--- src/rtl/cla_pipe_param_pkg.sv ---
// Shared types for the pipelined parallel-prefix adder: KGP carry-status encoding.
// Latency: none (types and a pure combinational helper only).
// Backpressure: not applicable.
package cla_pipe_pkg;

    // Carry status of a bit span: Kill, Propagate, Generate.
    typedef logic [1:0] kgp_t;

    localparam kgp_t KGP_K = 2'b00;
    localparam kgp_t KGP_P = 2'b01;
    localparam kgp_t KGP_G = 2'b11;

    // {a&b, a|b} lands directly on the encoding above: 00=K, 01=P, 11=G.
    function automatic kgp_t kgp_encode(input logic a, input logic b);
        return {a & b, a | b};
    endfunction

endpackage

--- src/rtl/cla_pipe_param_if.sv ---
// Operand/result bundle for cla_pipe_param; ovf exists only with CLA_PIPE_OVF_EN.
// Latency: none (wires only).
// Backpressure: valid/ready on both sides; flush and busy ride along.
interface cla_pipe_param_if #(
    parameter int WIDTH = 16
);
    logic             flush;
    logic             in_valid;
    logic             in_ready;
    logic [WIDTH-1:0] a;
    logic [WIDTH-1:0] b;
    logic             cin;
    logic             sub;
    logic             out_valid;
    logic             out_ready;
    logic [WIDTH:0]   sum;
    logic             busy;
`ifdef CLA_PIPE_OVF_EN
    logic             ovf;

    modport master (
        output flush, in_valid, a, b, cin, sub, out_ready,
        input  in_ready, out_valid, sum, busy, ovf
    );
    modport slave (
        input  flush, in_valid, a, b, cin, sub, out_ready,
        output in_ready, out_valid, sum, busy, ovf
    );
`else
    modport master (
        output flush, in_valid, a, b, cin, sub, out_ready,
        input  in_ready, out_valid, sum, busy
    );
    modport slave (
        input  flush, in_valid, a, b, cin, sub, out_ready,
        output in_ready, out_valid, sum, busy
    );
`endif
endinterface

--- src/rtl/cla_pipe_param_kgp_merge.sv ---
// Two-input prefix combine: the upper span decides unless it only propagates.
// Latency: combinational.
// Backpressure: not applicable.
module kgp_merge
    import cla_pipe_pkg::*;
(
    input  kgp_t hi,
    input  kgp_t lo,
    output kgp_t o
);

    // K and G from the upper span are final; P defers to the lower span.
    always_comb begin
        o = hi;
        if (hi == KGP_P) begin
            o = lo;
        end
    end

endmodule

--- src/rtl/cla_pipe_param.sv ---
// Pipelined Kogge-Stone adder/subtractor, WIDTH bits; CLA_PIPE_OVF_EN adds a signed-overflow output.
// Latency: LEVELS+1 cycles from accepting edge to sum/out_valid; one op per cycle.
// Backpressure: global stall, en = !out_valid || out_ready; flush drops every in-flight op.
module cla_pipe_param
    import cla_pipe_pkg::*;
#(
    parameter  int WIDTH  = 16,
    localparam int LEVELS = $clog2(WIDTH)
) (
    input  logic            clk,
    input  logic            rst_n,
    cla_pipe_param_if.slave io
);

    logic en;
    assign en          = !io.out_valid || io.out_ready;
    assign io.in_ready = en;

    // ---------------- operand encode ----------------
    logic [WIDTH-1:0] bp;
    logic [WIDTH-1:0] p_in;
    logic             c_in;
    kgp_t             cin_kgp;
    kgp_t [WIDTH-1:0] kgp_raw;
    kgp_t [WIDTH-1:0] kgp_in;

    // Subtraction is A + ~B + 1, so the carry-in is forced high in sub mode.
    always_comb begin
        bp      = io.sub ? ~io.b : io.b;
        c_in    = io.sub | io.cin;
        p_in    = io.a ^ bp;
        cin_kgp = c_in ? KGP_G : KGP_K;
        kgp_raw = '0;
        for (int i = 0; i < WIDTH; i++) begin
            kgp_raw[i] = kgp_encode(io.a[i], bp[i]);
        end
    end

    // Fold the carry-in (position -1, never P) into bit 0 up front, so WIDTH
    // positions and LEVELS levels are enough to resolve every carry.
    kgp_merge u_merge_cin (
        .hi (kgp_raw[0]),
        .lo (cin_kgp),
        .o  (kgp_in[0])
    );

    for (genvar i = 1; i < WIDTH; i++) begin : g_in
        assign kgp_in[i] = kgp_raw[i];
    end

    // ---------------- pipeline state ----------------
    kgp_t [WIDTH-1:0] kgp_q   [LEVELS+1];
    kgp_t [WIDTH-1:0] kgp_nxt [LEVELS];
    logic [WIDTH-1:0] p_q     [LEVELS+1];
    logic [LEVELS:0]  c0_q;
    logic [LEVELS:0]  vld_q;
    logic             out_vld_q;
    logic [WIDTH:0]   sum_q;

    // Prefix level l: span 2^l, low positions already final pass through.
    for (genvar l = 0; l < LEVELS; l++) begin : g_lvl
        for (genvar i = 0; i < WIDTH; i++) begin : g_bit
            if (i < (1 << l)) begin : g_pass
                assign kgp_nxt[l][i] = kgp_q[l][i];
            end else begin : g_merge
                kgp_merge u_merge (
                    .hi (kgp_q[l][i]),
                    .lo (kgp_q[l][i-(1<<l)]),
                    .o  (kgp_nxt[l][i])
                );
            end
        end
    end

    // Valid bits: flush clears regardless of stall; otherwise advance on en, bubbles included.
    always_ff @(posedge clk or negedge rst_n) begin
        if (!rst_n) begin
            vld_q     <= '0;
            out_vld_q <= 1'b0;
        end else if (io.flush) begin
            vld_q     <= '0;
            out_vld_q <= 1'b0;
        end else if (en) begin
            vld_q     <= {vld_q[LEVELS-1:0], io.in_valid};
            out_vld_q <= vld_q[LEVELS];
        end
    end

    // Stage data moves on en only; contents of invalid slots are don't-care.
    always_ff @(posedge clk or negedge rst_n) begin
        if (!rst_n) begin
            for (int s = 0; s <= LEVELS; s++) begin
                kgp_q[s] <= '0;
                p_q[s]   <= '0;
            end
            c0_q <= '0;
        end else if (en) begin
            kgp_q[0] <= kgp_in;
            p_q[0]   <= p_in;
            for (int s = 1; s <= LEVELS; s++) begin
                kgp_q[s] <= kgp_nxt[s-1];
                p_q[s]   <= p_q[s-1];
            end
            c0_q <= {c0_q[LEVELS-1:0], c_in};
        end
    end

    // ---------------- result ----------------
    logic [WIDTH-1:0] carry;
    logic [WIDTH:0]   sum_nxt;

    // After the last level every position is resolved to K or G.
    always_comb begin
        carry = '0;
        for (int i = 0; i < WIDTH; i++) begin
            carry[i] = (kgp_q[LEVELS][i] == KGP_G);
        end
    end

    assign sum_nxt = {carry[WIDTH-1], p_q[LEVELS] ^ {carry[WIDTH-2:0], c0_q[LEVELS]}};

`ifdef CLA_PIPE_OVF_EN
    logic ovf_q;

    // Result register: captures only real results, so sum holds across bubbles and flush.
    always_ff @(posedge clk or negedge rst_n) begin
        if (!rst_n) begin
            sum_q <= '0;
            ovf_q <= 1'b0;
        end else if (en && vld_q[LEVELS] && !io.flush) begin
            sum_q <= sum_nxt;
            ovf_q <= carry[WIDTH-1] ^ carry[WIDTH-2];
        end
    end

    assign io.ovf = ovf_q;
`else
    // Result register: captures only real results, so sum holds across bubbles and flush.
    always_ff @(posedge clk or negedge rst_n) begin
        if (!rst_n) begin
            sum_q <= '0;
        end else if (en && vld_q[LEVELS] && !io.flush) begin
            sum_q <= sum_nxt;
        end
    end
`endif

    assign io.out_valid = out_vld_q;
    assign io.sum       = sum_q;
    assign io.busy      = (|vld_q) | out_vld_q;

endmodule
--- src/flat_wrapper.sv ---
// flat-port wrapper written by rule: the top's interface ports become plain ports
module cla_pipe_param_flat import cla_pipe_pkg::*;
#(
    parameter  int WIDTH  = 16,
    localparam int LEVELS = $clog2(WIDTH)
)
  (clk, rst_n, io_flush, io_in_valid, io_a, io_b, io_cin, io_sub, io_out_ready, io_in_ready, io_out_valid, io_sum, io_busy);
  cla_pipe_param_if #(.WIDTH(WIDTH)) io_i ();
  input  logic clk;
  input  logic rst_n;
  input wire logic [$bits(io_i.flush)-1:0] io_flush;
  input wire logic [$bits(io_i.in_valid)-1:0] io_in_valid;
  input wire logic [$bits(io_i.a)-1:0] io_a;
  input wire logic [$bits(io_i.b)-1:0] io_b;
  input wire logic [$bits(io_i.cin)-1:0] io_cin;
  input wire logic [$bits(io_i.sub)-1:0] io_sub;
  input wire logic [$bits(io_i.out_ready)-1:0] io_out_ready;
  output wire logic [$bits(io_i.in_ready)-1:0] io_in_ready;
  output wire logic [$bits(io_i.out_valid)-1:0] io_out_valid;
  output wire logic [$bits(io_i.sum)-1:0] io_sum;
  output wire logic [$bits(io_i.busy)-1:0] io_busy;
  assign io_i.flush = io_flush;
  assign io_i.in_valid = io_in_valid;
  assign io_i.a = io_a;
  assign io_i.b = io_b;
  assign io_i.cin = io_cin;
  assign io_i.sub = io_sub;
  assign io_i.out_ready = io_out_ready;
  assign io_in_ready = io_i.in_ready;
  assign io_out_valid = io_i.out_valid;
  assign io_sum = io_i.sum;
  assign io_busy = io_i.busy;
  cla_pipe_param #(.WIDTH(WIDTH)) u_core (.clk(clk), .rst_n(rst_n), .io(io_i));
endmodule
--- config.mk ---
export PLATFORM = ihp-sg13g2
export DESIGN_NAME = cla_pipe_param_flat
export DESIGN_NICKNAME = d
export VERILOG_FILES = /design/src/rtl/cla_pipe_param_pkg.sv /design/src/rtl/cla_pipe_param_if.sv /design/src/rtl/cla_pipe_param_kgp_merge.sv /design/src/rtl/cla_pipe_param.sv /design/src/flat_wrapper.sv
export SDC_FILE = /design/constraint.sdc
export NUM_CORES = 1
export LEC_CHECK = 0
export BUFFER_PORTS_ARGS = -buffer_cell sg13g2_buf_4
export CAP_MARGIN = 20
export CORE_MARGIN = 24
export CORE_UTILIZATION = 40
export CTS_CLUSTER_DIAMETER = 100
export DETAILED_ROUTE_END_ITERATION = 12
export SLEW_MARGIN = 20
export SYNTH_ARGS = -nofsm -noshare
export SYNTH_HDL_FRONTEND = slang
export SYNTH_SLANG_ARGS = --single-unit
--- constraint.sdc ---
create_clock -name clk -period 2.1 [get_ports clk]
set_input_delay 0.42 -clock clk [delete_from_list [all_inputs] [get_ports clk]]
set_output_delay 0.42 -clock clk [all_outputs]
set_load 0.02 [all_outputs]
Yosys cells after proc, flatten, opt, wreduce, memory -nomap -nowiden
Cells that the tools add are included.
Word-level totals
  register bits after elaboration: 268
  bits of input ports: 39
  output and inout bits: 20
  logic and storage cells: 255
Cells by class
  equality and inequality tests: 66
  multiplexer cells: 56
  bitwise logic cells: 37
  reductions and logical operators: 7
Operators with widths (number)
  $mux W2: 51
  $eq A2 B1 Y1 const B: 50
  $eq A2 B2 Y1 const B: 16
  $xor A16 B16 Y16: 2
  $or A1 B1 Y1: 18
  $and A1 B1 Y1: 16
  $mux W16: 1
  $not A16 Y16: 1
  $mux W5: 2
  $reduce_or A5 Y1: 1
  $logic_and A1 B1 Y1: 2
  $logic_not A1 Y1: 2
  $mux W1: 2
  $reduce_bool A2 Y1: 1
  $logic_or A1 B1 Y1: 1

Longest topological paths before layout
Gate-level depths: netlist of the first run.
  depth after elaboration: 5
  mapped depth: 6
  mapped depth without buffers: 4

By module
Synthesis of the first run repeated with hierarchy kept, for this count alone.
Second synthesis, totals
  cell total of the unflattened synthesis: 884
  area total of the unflattened synthesis: 21437.1 um^2
By module, submodules not included
  cla_pipe_param: times used 1, cells an instance 734, area each 20076.3 um^2, seq. area each 13129.0 um^2
  kgp_merge: times used 50, cells an instance 3, area each 27.2 um^2, seq. area each 0.0 um^2

Worst setup path before layout of the first run
No wires, ideal clock.
  kind: input port to output port
  from: input io_out_ready
  to: output io_in_ready
  arrival: 0.707 ns
  required time: 1.680 ns
  path slack: 0.973 ns
  stages on the path: 4
  path buffers: 2
  cells stage by stage: nor2b_2 > buf_8 > inv_8 > buf_4
Between the ends
  cells in the longest elaborated chain, start to end: 1
RTL lines
  from (decl): line flat_wrapper.sv:17  | input wire logic [$bits(io_i.out_ready)-1:0] io_out_ready;
  $logic_or A1 B1 Y1: line cla_pipe_param.sv:16  | assign en = !io.out_valid || io.out_ready;
  to (decl): line flat_wrapper.sv:18  | output wire logic [$bits(io_i.in_ready)-1:0] io_in_ready;
No other way between the ends.

Worst setup path after layout of the first run
  from: register u_core.out_vld_q, in the netlist u_core.io.out_valid
  to: output io_in_ready
Between the ends
  cells in the longest elaborated chain, start to end: 2
RTL lines
  from (decl): line cla_pipe_param.sv:57  | logic out_vld_q;
  from (signal assigned): line cla_pipe_param.sv:85  | out_vld_q <= vld_q[LEVELS];
  $logic_not A1 Y1: line cla_pipe_param.sv:16
  $logic_or A1 B1 Y1: line cla_pipe_param.sv:16
No other way between the ends.

==> out/qor.tcl, run 1 <==
set qor(synth_fp_nets) 943
set qor(core_region_area_um2) 48930
set qor(end_kind) {output pin}
set qor(cts.repair.resized) 0
set qor(yosysUniqueCellTypes) 26
set qor(drtPass1Iterations) 4
set qor(tightest_slew_ns) 0.3794
set qor(grt_pass1_wl_um) 48770
set qor(vias_per_cell) 6.262
set qor(cts.sink_count) 263
set qor(finClkSkew_ns) 0.008198
set qor(cp_cell_sequence) {nor2b_2 > inv_8 > buf_1 > buf_4}
set qor(antenna_left) 0
set qor(worst_hold_slack_ns) 0.2798
set qor(fin_crit_ns) 1.577
set qor(worstSkewPairLatency_ns) 0.30
set qor(dr_total_vias) 6801
set qor(worst-endpoint-arrival_ns) 1.16
set qor(static_leakage_power_uw) 1.792
set qor(grt_pass1_vias) 7461
set qor(clock-root-buffer) {sg13g2_buf_8}
set qor(path_delay_family) {buffers and inverters}
set qor(start_kind) {flop}
set qor(utilization_pct) 47.10
set qor(fp.dieH_um) 271.3
set qor(post-cts-setup-buffers) 0
set qor(max-slew-margin-rel_pct) 84.87
set qor(drtIter0Drc) 226
set qor(worstHoldPathType) {reg -> reg}
set qor(fin_tns_setup_ns) 0
set qor(grt-ovfl-total) 0
set qor(synthesis.yosys.warnings) 1
set qor(peakVddDrop_mv) 4.877
set qor(io_buffer_count) 58
set qor(proportion_of_layout_cells_with_a_drive_suffix_above_1_pct) 10.68
set qor(maxClockFrequency_mhz) 634.0
set qor(top_usage_layer) {Metal2}
set qor(num_io_pins) 59
set qor(cp_slowest_cell) {sg13g2_nor2b_2}
set qor(timing.critical_path.slowest_cell_delay_ns) 0.27
set qor(avgRoutedWirePerCell_um) 28.56
set qor(finalPower_uw) 13120
set qor(grt_max_degree) 9
set qor(area_growth_pct) 15.54
set qor(maxCapViolCount) 0
set qor(cp.buffers_inverters) 3
set qor(timing.final.hold_violations) 0
set qor(tap-cell-count) 0
set qor(critical_path_peak_fanout) 6
set qor(finalWeightedCongestion) 0.5479
set qor(htree_num_levels) 3
set qor(synthesis.area_um2) 19950
set qor(postSynthRegisterBits) 263
set qor(wirelength_um) 31010
set qor(number_of_max_fanout_violations_in_the_final_report) 0
set qor(globalRoutemetal2Util_pct) 12.19
set qor(tritoncts_clock_tree) {done}
set qor(setup_viol) 0
set qor(crit_type) {reg -> out}
set qor(clkSlewWorstSetupHoldPaths_ns) 0.02
set qor(routed-wl-metal4_um) 266
set qor(die_area_um2) 73620
set qor(number_of_remaining_drc_errors) 0
set qor(syn-mean-instance-area_um2) 22.07
set qor(grt.total_usage_pct) 5.626
set qor(main_synth_ff_type) {sg13g2_dfrbpq_1}
set qor(report.final.slew_viol_count) 0
set qor(wl_metal3_um) 15570
set qor(min_period_over_period_pct) 75.11
set qor(initial_utilization_pct) 40.77
set qor(rsz0062_at_grt) {no}
set qor(groute.layer.metal4.usage_pct) 0
set qor(n_antenna_cell) 0
set qor(synth_seq_area_share_pct) 64.58
set qor(run_status) {complete, no violations}
set qor(initial_antenna_violation_count) 0
set qor(cts_max_path_buffers) 3
set qor(num-nets-final) 1119
set qor(hpwl_um) 24320
set qor(die-width_um) 271.3
set qor(cts_made_buffers) 42
set qor(cts-hold-fix-buffers) 0
set qor(p_per_cell_area_nw_per_um2) 569.3
set qor(postSynthCellCount) 904
set qor(grt.metal3_usage_pct) 10.43
set qor(core.rowCount) 58
set qor(detail_route.wirelength.metal2_um) 15180
set qor(worst-endpoint-required_ns) 1.68
[flip-flops by register name (all words and copies together) (netlist names)]
| name | cells |
|---|---|
| u_core.vld_q | 5 |
| u_core.kgp_q | 129 |
| u_core.c0_q | 5 |
| u_core.p_q | 80 |
| u_core.io.sum | 17 |
| u_core.io.out_valid | 1 |
| u_core.kgp_nxt | 26 |
[where the power goes]
| group | total, µW | switching [µW] | internal, µW |
|---|---|---|---|
| Sequential | 7840 | 333 | 7500 |
| Combinational | 768 | 351 | 417 |
| Clock | 4520 | 1450 | 3070 |
[metal layers]
layer   up-vias  share of wire (%)
Metal1     3730                  -
Metal2     3030                 49
Metal3       41                 50
Metal4        0               0.86
Metal5        -                  0
[cells in the mapped netlist, types with 18 or more instances]
cell type / n / area (µm²)
sg13g2_nand2_1: 125 / 907.2
sg13g2_nor3_1: 30 / 272.2
sg13g2_inv_1: 20 / 108.9
sg13g2_xor2_1: 18 / 261.3
sg13g2_mux2_1: 109 / 1978
sg13g2_a21oi_1: 70 / 635.0
sg13g2_dfrbpq_1: 263 / 12880
sg13g2_o21ai_1: 153 / 1388
sg13g2_buf_2: 20 / 181.4
[metrics by stage]
stage	area (µm²)	cells	setup WS, ns
after CTS	23050	1086	0.4863
after floorplan	19950	904	0.9726
after global placement	21020	1036	0.4889
after detailed placement	21020	1036	0.4620
after global routing	23050	1086	0.4079
final	23050	1086	0.5227
[cells by family (layout without fill, tap and decap cells)]
logic type      count (synthesis)  count (layout)  synth area share [%]
flops                         263             263                 64.58
compound gates                240             240                 11.22
simple gates                  191             191                 7.749
xor+xnor                       33              33                 2.401
buf+inv                        68             250                 4.129
mux                           109             109                 9.914
[cell type report]
| class | instances | area [µm²] |
|---|---|---|
| Clock inverter | 1 | 5.443 |
| Clock buffer | 49 | 2027 |
| Fill cell | 2702 | 25880 |
| Sequential cell | 263 | 12880 |
| Timing Repair Buffer | 179 | 1765 |
| Inverter | 21 | 127.0 |
| Multi-Input combinational cell | 573 | 6242 |
[worst register-to-register path: cells and delay by family (launching register included)]
family	cells	stage delay [ns]
flip-flops	1	0.23
AND/OR/NAND/NOR	3	0.46
buffers and inverters	4	0.69
[final timing paths]
| check | from | depth (start not counted) | endpoint | slack [ns] |
|---|---|---|---|---|
| min in group asynchronous | rst_n | 1 | u_core.vld_q[0] | 0.35 |
| hold / removal | u_core.kgp_q[16] | 2 | u_core.kgp_q[16] | 0.28 |
| setup reg to reg | u_core.io.out_valid | 7 | u_core.p_q[75] | 0.59 |
| hold reg to reg | u_core.kgp_q[16] | 2 | u_core.kgp_q[16] | 0.28 |
| setup / recovery | u_core.io.out_valid | 4 | io_in_ready | 0.52 |
| max in group asynchronous | rst_n | 4 | u_core.kgp_nxt[4] | 1.07 |
[cells in the final DEF (no fill, tap or decap), drive strengths merged]
cell type and instances:
buf 228, a221oi 1, nor2 15, nor4 1
a21oi 70, a22oi 1, and3 15, and2 1
nand2 125, nand3 1, dfrbpq 263, xnor2 15
a21o 15, nor3 31, inv 22, xor2 18
o21ai 153, nor2b 2, mux2 109
Note: power is estimated with default switching activity, not from simulation.
==> run 2: changes to the inputs <==
==> constraint.sdc (replaced) <==
create_clock -name clk -period 1.59 [get_ports clk]
set_input_delay 0.318 -clock clk [delete_from_list [all_inputs] [get_ports clk]]
set_output_delay 0.318 -clock clk [all_outputs]
set_load 0.02 [all_outputs]
==> out/qor.tcl, run 2 (synthesis results as in run 1) <==
set qor(crit_cells) 5 ;# +1
set qor(cp_cell_sequence) {nor2b_2 > buf_8 > inv_8 > buf_1 > buf_4}
set qor(reg_power_share_pct) 59.7 ;# about the same
set qor(max-slew-margin-rel_pct) 85.34 ;# +0.47 points
set qor(initial_antenna_violation_count) 0 ;# unchanged
set qor(cts_made_buffers) 42 ;# unchanged
set qor(finClkSkew_ns) 0.008757 ;# +0.0005585 ns
set qor(crit-reg2reg-launch) {u_core.io.out_valid}
set qor(final_critical_path_setup_slack_ns) 0.1912 ;# -0.3315 ns
set qor(hpwl_um) 24310 ;# about the same
set qor(cts.repair.resized) 0 ;# unchanged
set qor(power_switching_share_pct) 16.30 ;# +0.061 points
set qor(end_kind) {output pin}
set qor(most_common_library_cell_in_the_layout_ignoring_fill_and_taps) {sg13g2_dfrbpq_1}
set qor(grt_pass1_wl_um) 49020 ;# +0.52%
set qor(cts.sink_count) 263 ;# unchanged
set qor(worstSkewPairLatency_ns) 0.30 ;# about the same
set qor(vias_per_cell) 6.256 ;# about the same
set qor(htree_num_levels) 3 ;# unchanged
set qor(die_area_um2) 73620 ;# unchanged
set qor(grt-ovfl-total) 0 ;# unchanged
set qor(maxCapViolCount) 0 ;# unchanged
set qor(detail_route.wirelength.metal2_um) 15360 ;# +1.2%
set qor(grt_pass1_vias) 7498 ;# +0.50%
set qor(crit_type) {reg -> out}
set qor(p_per_cell_area_nw_per_um2) 746.7 ;# +31%
set qor(fin_crit_ns) 1.399
set qor(rsz0062_at_grt) {no}
set qor(path_delay_family) {buffers and inverters}
set qor(layout.cells.most_common_list) {sg13g2_dfrbpq_1, sg13g2_o21ai_1, sg13g2_nand2_1, sg13g2_mux2_1, sg13g2_buf_1}
set qor(internal_power_uw) 14520 ;# +32%
set qor(grt.total_usage_pct) 5.638 ;# +0.012 points
set qor(worstSetupStartpoint) {u_core.io.out_valid}
set qor(clock-root-buffer) {sg13g2_buf_8}
set qor(setup_viol) 0 ;# unchanged
set qor(clkSlewWorstSetupHoldPaths_ns) 0.03 ;# about the same
set qor(n_antenna_cell) 0 ;# unchanged
set qor(num_io_pins) 59 ;# unchanged
set qor(finalWeightedCongestion) 0.5520 ;# +0.75%
set qor(core_region_area_um2) 48930 ;# unchanged
set qor(cts-hold-fix-buffers) 0 ;# unchanged
set qor(die-width_um) 271.3 ;# unchanged
set qor(num-nets-final) 1129 ;# +0.89%
set qor(static_leakage_power_uw) 1.784 ;# -0.41%
set qor(worst_hold_slack_ns) 0.1822 ;# -0.09759 ns
set qor(min_period_over_period_pct) 87.97
set qor(worstHoldPathType) {in -> reg}
set qor(largest_register_ff_count) 129 ;# unchanged
set qor(clock_power_share_pct) 34.4 ;# about the same
set qor(fp.dieH_um) 271.3 ;# unchanged
set qor(io_buffer_count) 58 ;# unchanged
set qor(r2r_cells) 6 ;# -1
set qor(report.final.slew_viol_count) 0 ;# unchanged
set qor(area_growth_pct) 16.50
set qor(number_of_max_fanout_violations_in_the_final_report) 0 ;# unchanged
set qor(worstHoldStart) {io_flush}
set qor(peakVddDrop_mv) 14.06 ;# +190%
set qor(tightest_slew_ns) 0.3676 ;# -0.01173 ns
set qor(avgRoutedWirePerCell_um) 28.39 ;# -0.58%
set qor(start_kind) {flop}
set qor(routed.top_layer) {Metal4}
set qor(largest_register) {u_core.kgp_q}
set qor(maxClockFrequency_mhz) 714.9
set qor(cp_slowest_cell) {sg13g2_dfrbpq_1}
set qor(rr_endpoint) {u_core.kgp_q[155]}
set qor(tritoncts_clock_tree) {done}
set qor(worst_hold_path.endpoint) {u_core.vld_q[1]}
set qor(run_status) {complete, no violations}
set qor(timing.final.hold_violations) 0 ;# unchanged
set qor(pre_cts_ws_ns) 0.2375 ;# -0.2245 ns
set qor(p_comb_share_pct) 5.9 ;# about the same
set qor(min_path_cells) 2 ;# unchanged
set qor(core.rowCount) 58 ;# unchanged
set qor(routed-wl-metal4_um) 140 ;# -47%
set qor(grt_max_degree) 9 ;# unchanged
set qor(critical_path_peak_fanout) 7 ;# +1
set qor(proportion_of_layout_cells_with_a_drive_suffix_above_1_pct) 12.86 ;# +2.2 points
set qor(post-cts-setup-buffers) 0 ;# unchanged
set qor(antenna_left) 0 ;# unchanged
set qor(cp.buffers_inverters) 4 ;# +1
set qor(tap-cell-count) 0 ;# unchanged
set qor(wl_metal3_um) 15610 ;# +0.28%
set qor(reg2reg_slack_ns) 0.32 ;# -0.27 ns
set qor(timing.critical_path.slowest_cell_delay_ns) 0.22 ;# -0.05 ns
set qor(wirelength_um) 31120 ;# +0.34%
set qor(drtPass1Iterations) 4 ;# unchanged
set qor(fin_tns_setup_ns) 0 ;# unchanged
set qor(dr_total_vias) 6857 ;# +0.82%
set qor(worst-endpoint-required_ns) 1.27 ;# -0.41 ns
set qor(number_of_remaining_drc_errors) 0 ;# unchanged
set qor(cts_max_path_buffers) 3 ;# unchanged
set qor(p_switching_uw) 2830 ;# +33%
set qor(worst-endpoint-arrival_ns) 1.08 ;# -0.08 ns
set qor(initial_utilization_pct) 40.77 ;# unchanged
set qor(drtIter0Drc) 217 ;# -4.0%
-- run 2: cell types whose count changed in the layout (fill, tap and decap cells not counted), sizes merged --
cell / before / now
buf: 228 / 238
-- run 2: metrics by stage --
stage / util [%] / cell area (µm²) / cells / total power, µW
after floorplan: - / 19950 / 904 / 10890
after global placement: 43.34 / 21210 / 1046 / 11440
after detailed placement: 43.34 / 21210 / 1046 / 11470
after global routing: 47.49 / 23240 / 1096 / 17860
after CTS: 47.49 / 23240 / 1096 / 17450
final: 47.49 / 23240 / 1096 / 17350
-- run 2: how the worst max path moves through the flow --
| stage | end | slack (ns) |
|---|---|---|
| 2_1_floorplan | u_core.io.sum[10] | 0.59 |
| 3_3_place_gp | u_core.kgp_q[15] | 0.27 |
| 3_5_place_dp | u_core.kgp_q[15] | 0.24 |
| 4_1_cts | io_in_ready | 0.15 |
| 5_1_grt | io_in_ready | 0.10 |
| 6_report | io_in_ready | 0.19 |
-- run 2: worst reg2reg max path: stages, from the launching register on --
cell and delay [ns]:
sg13g2_dfrbpq_1 0.22, sg13g2_nor2b_2 0.16, sg13g2_buf_8 0.11, sg13g2_buf_1 0.15
sg13g2_buf_1 0.19, sg13g2_buf_1 0.19, sg13g2_a21o_1 0.14
-- run 2: routing by layer --
| metal | vias to the layer above | global-route usage, % |
|---|---|---|
| Metal3 | 26 | 10.37 |
| Metal5 | - | 0 |
| Metal4 | 0 | 0 |
| Metal1 | 3744 | - |
| Metal2 | 3087 | 12.32 |
-- run 2: cell type report --
cell class	instances	area [µm²]
clock buffer	49	2027
clock inverter	1	5.443
timing repair buffer	189	1956
fill	2676	25690
multi-input combinational	573	6242
inverter	21	127.0
sequential	263	12880
-- run 2: power by group through the flow --
stage	Sequential, µW	Clock, µW	Combinational [µW]
after floorplan	10300	0	588
after global placement	10400	0	1030
after detailed placement	10400	0	1040
after CTS	10400	6030	1050
after global routing	10500	6260	1150
final	10400	5970	1030
==> run 3: changes to the inputs <==
--- a/config.mk
+++ b/config.mk
@@ -6,9 +6,9 @@
 export NUM_CORES = 1
 export LEC_CHECK = 0
 export BUFFER_PORTS_ARGS = -buffer_cell sg13g2_buf_4
-export CAP_MARGIN = 20
-export CORE_MARGIN = 24
+export CORE_MARGIN = 20
 export CORE_UTILIZATION = 40
+export CTS_BUF_LIST = sg13g2_buf_16
 export CTS_CLUSTER_DIAMETER = 100
 export DETAILED_ROUTE_END_ITERATION = 12
 export SLEW_MARGIN = 20
==> out/qor.tcl, run 3 (synthesis results as in run 1) <==
set qor(run_status) {complete, no violations}
set qor(worstSetupStartpoint) {u_core.io.out_valid}
set qor(cts_made_buffers) 42 ;# unchanged
set qor(dr_total_vias) 6838 ;# -0.28%
set qor(filler_cell_count) 2661 ;# -0.56%
set qor(tightest_slew_ns) 0.3294 ;# -0.03820 ns
set qor(initial_antenna_violation_count) 0 ;# unchanged
set qor(reg2reg_slack_ns) 0.24 ;# -0.08 ns
set qor(initial_utilization_pct) 40.86 ;# +0.088 points
set qor(crit_type) {reg -> out}
set qor(peakVddDrop_mv) 7.029 ;# -50%
set qor(p_per_cell_area_nw_per_um2) 762.7 ;# +2.1%
set qor(layout.cells.most_common_list) {sg13g2_dfrbpq_1, sg13g2_o21ai_1, sg13g2_nand2_1, sg13g2_mux2_1, sg13g2_buf_1}
set qor(grt_max_degree) 9 ;# unchanged
set qor(tap-cell-count) 0 ;# unchanged
set qor(grt.total_usage_pct) 6.179 ;# +0.54 points
set qor(post-cts-setup-buffers) 0 ;# unchanged
set qor(grt_pass1_vias) 7593 ;# +1.3%
set qor(start_kind) {flop}
set qor(area_growth_pct) 17.35
set qor(maxCapViolCount) 0 ;# unchanged
set qor(proportion_of_layout_cells_with_a_drive_suffix_above_1_pct) 12.88 ;# about the same
set qor(worst_hold_slack_ns) 0.2139 ;# +0.03170 ns
set qor(avgRoutedWirePerCell_um) 29.00 ;# +2.1%
set qor(number_of_max_fanout_violations_in_the_final_report) 0 ;# unchanged
set qor(utilization_pct) 47.95 ;# +0.45 points
set qor(end_kind) {output pin}
set qor(min_period_over_period_pct) 85.02 ;# -2.9 points
set qor(core_region_area_um2) 48830 ;# -0.22%
set qor(wirelength_um) 31750 ;# +2.0%
set qor(rsz0062_at_grt) {no}
set qor(cts.sink_count) 263 ;# unchanged
set qor(drtPass1Iterations) 4 ;# unchanged
set qor(finalWeightedCongestion) 0.5488 ;# -0.58%
set qor(power_switching_share_pct) 16.28 ;# -0.028 points
set qor(critical_path_peak_fanout) 8 ;# +1
set qor(cts.repair.resized) 0 ;# unchanged
set qor(vias_per_cell) 6.245 ;# -0.19%
set qor(clock_power_share_pct) 36.2 ;# +1.8 points
set qor(setup_viol) 0 ;# unchanged
set qor(fp.dieH_um) 263.3 ;# -2.9%
set qor(routed-wl-metal4_um) 112 ;# -20%
set qor(ff_latch_area_um2) 12880 ;# unchanged
set qor(n_antenna_cell) 0 ;# unchanged
set qor(io_buffer_count) 58 ;# unchanged
set qor(internal_power_uw) 14950 ;# +2.9%
set qor(worst-endpoint-required_ns) 1.27 ;# about the same
set qor(grt_pass1_wl_um) 50430 ;# +2.9%
set qor(num_io_pins) 59 ;# unchanged
set qor(crit-reg2reg-launch) {u_core.io.out_valid}
set qor(clock-root-buffer) {sg13g2_buf_16}
set qor(detailed_place.area_um2) 21180 ;# -0.12%
set qor(max-slew-margin-rel_pct) 86.86 ;# +1.5 points
set qor(wl_metal3_um) 15670 ;# +0.35%
set qor(finalPower_uw) 17860 ;# +2.9%
set qor(cts-hold-fix-buffers) 0 ;# unchanged
set qor(num-nets-final) 1128 ;# -0.089%
set qor(tritoncts_clock_tree) {done}
set qor(reg_power_share_pct) 58.0 ;# -1.7 points
set qor(core.rowCount) 58 ;# unchanged
set qor(die_area_um2) 69340 ;# -5.8%
set qor(static_leakage_power_uw) 1.773 ;# -0.63%
set qor(worst-endpoint-arrival_ns) 1.03 ;# -0.05 ns
set qor(die-width_um) 263.3 ;# -2.9%
set qor(final_design_area_no_fill_um2) 23410 ;# +0.73%
set qor(worstHoldStart) {io_flush}
set qor(fin_crit_ns) 1.352 ;# -0.04689 ns
set qor(p_switching_uw) 2906 ;# +2.7%
set qor(multi_input_comb_area_um2) 6242 ;# unchanged
set qor(htree_num_levels) 3 ;# unchanged
set qor(hpwl_um) 24500 ;# +0.77%
set qor(worstSkewPairLatency_ns) 0.27 ;# -0.03 ns
set qor(number_of_remaining_drc_errors) 0 ;# unchanged
set qor(grt-ovfl-total) 0 ;# unchanged
set qor(largest_register) {u_core.kgp_q}
set qor(cts_max_path_buffers) 3 ;# unchanged
set qor(worstHoldPathType) {in -> reg}
set qor(detail_route.wirelength.metal2_um) 15970 ;# +4.0%
set qor(finClkSkew_ns) 0.01185 ;# +0.003090 ns
set qor(most_common_library_cell_in_the_layout_ignoring_fill_and_taps) {sg13g2_dfrbpq_1}
set qor(timing.final.hold_violations) 0 ;# unchanged
set qor(p_comb_share_pct) 5.8 ;# about the same
set qor(clkSlewWorstSetupHoldPaths_ns) 0.02 ;# about the same
set qor(drtIter0Drc) 183 ;# -16%
set qor(largest_register_ff_count) 129 ;# unchanged
set qor(antenna_left) 0 ;# unchanged
set qor(maxClockFrequency_mhz) 739.7 ;# +3.5%
set qor(fin_tns_setup_ns) 0 ;# unchanged
set qor(report.final.slew_viol_count) 0 ;# unchanged
-- run 3: changes by cell type in the layout (fill, tap and decap cells not counted), sizes merged --
cell  before  now
buf      238  237
-- run 3: power groups by stage --
stage	Combinational, µW	Sequential [µW]	Clock (µW)
floorplan	588	10300	0
global placement	1030	10400	0
detailed placement	1050	10400	0
CTS	1050	10400	6510
global route	1160	10500	6750
finish	1030	10400	6470
-- run 3: critical path, stage by stage, from the launching register on --
cell and delay (ns):
sg13g2_dfrbpq_1 0.21, sg13g2_nor2b_2 0.34, sg13g2_inv_8 0.11, sg13g2_buf_4 0.11
-- run 3: layout make-up --
type / instances / area share, %
clock buffer: 49 / 9.494
clock inverter: 1 / 0.02325
inverter: 21 / 0.5425
multi-input combinational: 573 / 26.66
sequential: 263 / 55.03
timing repair buffer: 188 / 8.246
-- run 3: per-layer routing --
metal   up-vias  part of all wire, %  track usage (%)
Metal3       26                   49            11.04
Metal5        -                    0                0
Metal4        0                 0.35                0
Metal2     3086                   50            13.94
Metal1     3726                    -                -
-- run 3: through the flow --
stage,setup slack [ns],cells
5_1_grt,0.1036,1095
4_1_cts,0.1584,1095
3_3_place_gp,0.2139,1045
2_1_floorplan,0.5946,904
3_5_place_dp,0.1494,1045
6_report,0.2381,1095
-- run 3: final timing paths --
path / depth (start not counted) / end
worst max register to register: 5 / u_core.kgp_q[145]
max in group asynchronous: 3 / u_core.kgp_q[153]
worst min register to register: 2 / u_core.kgp_q[22]
worst min-delay path: 2 / u_core.io.out_valid
min in group asynchronous: 2 / u_core.io.sum[0]
worst max-delay path: 3 / io_in_ready
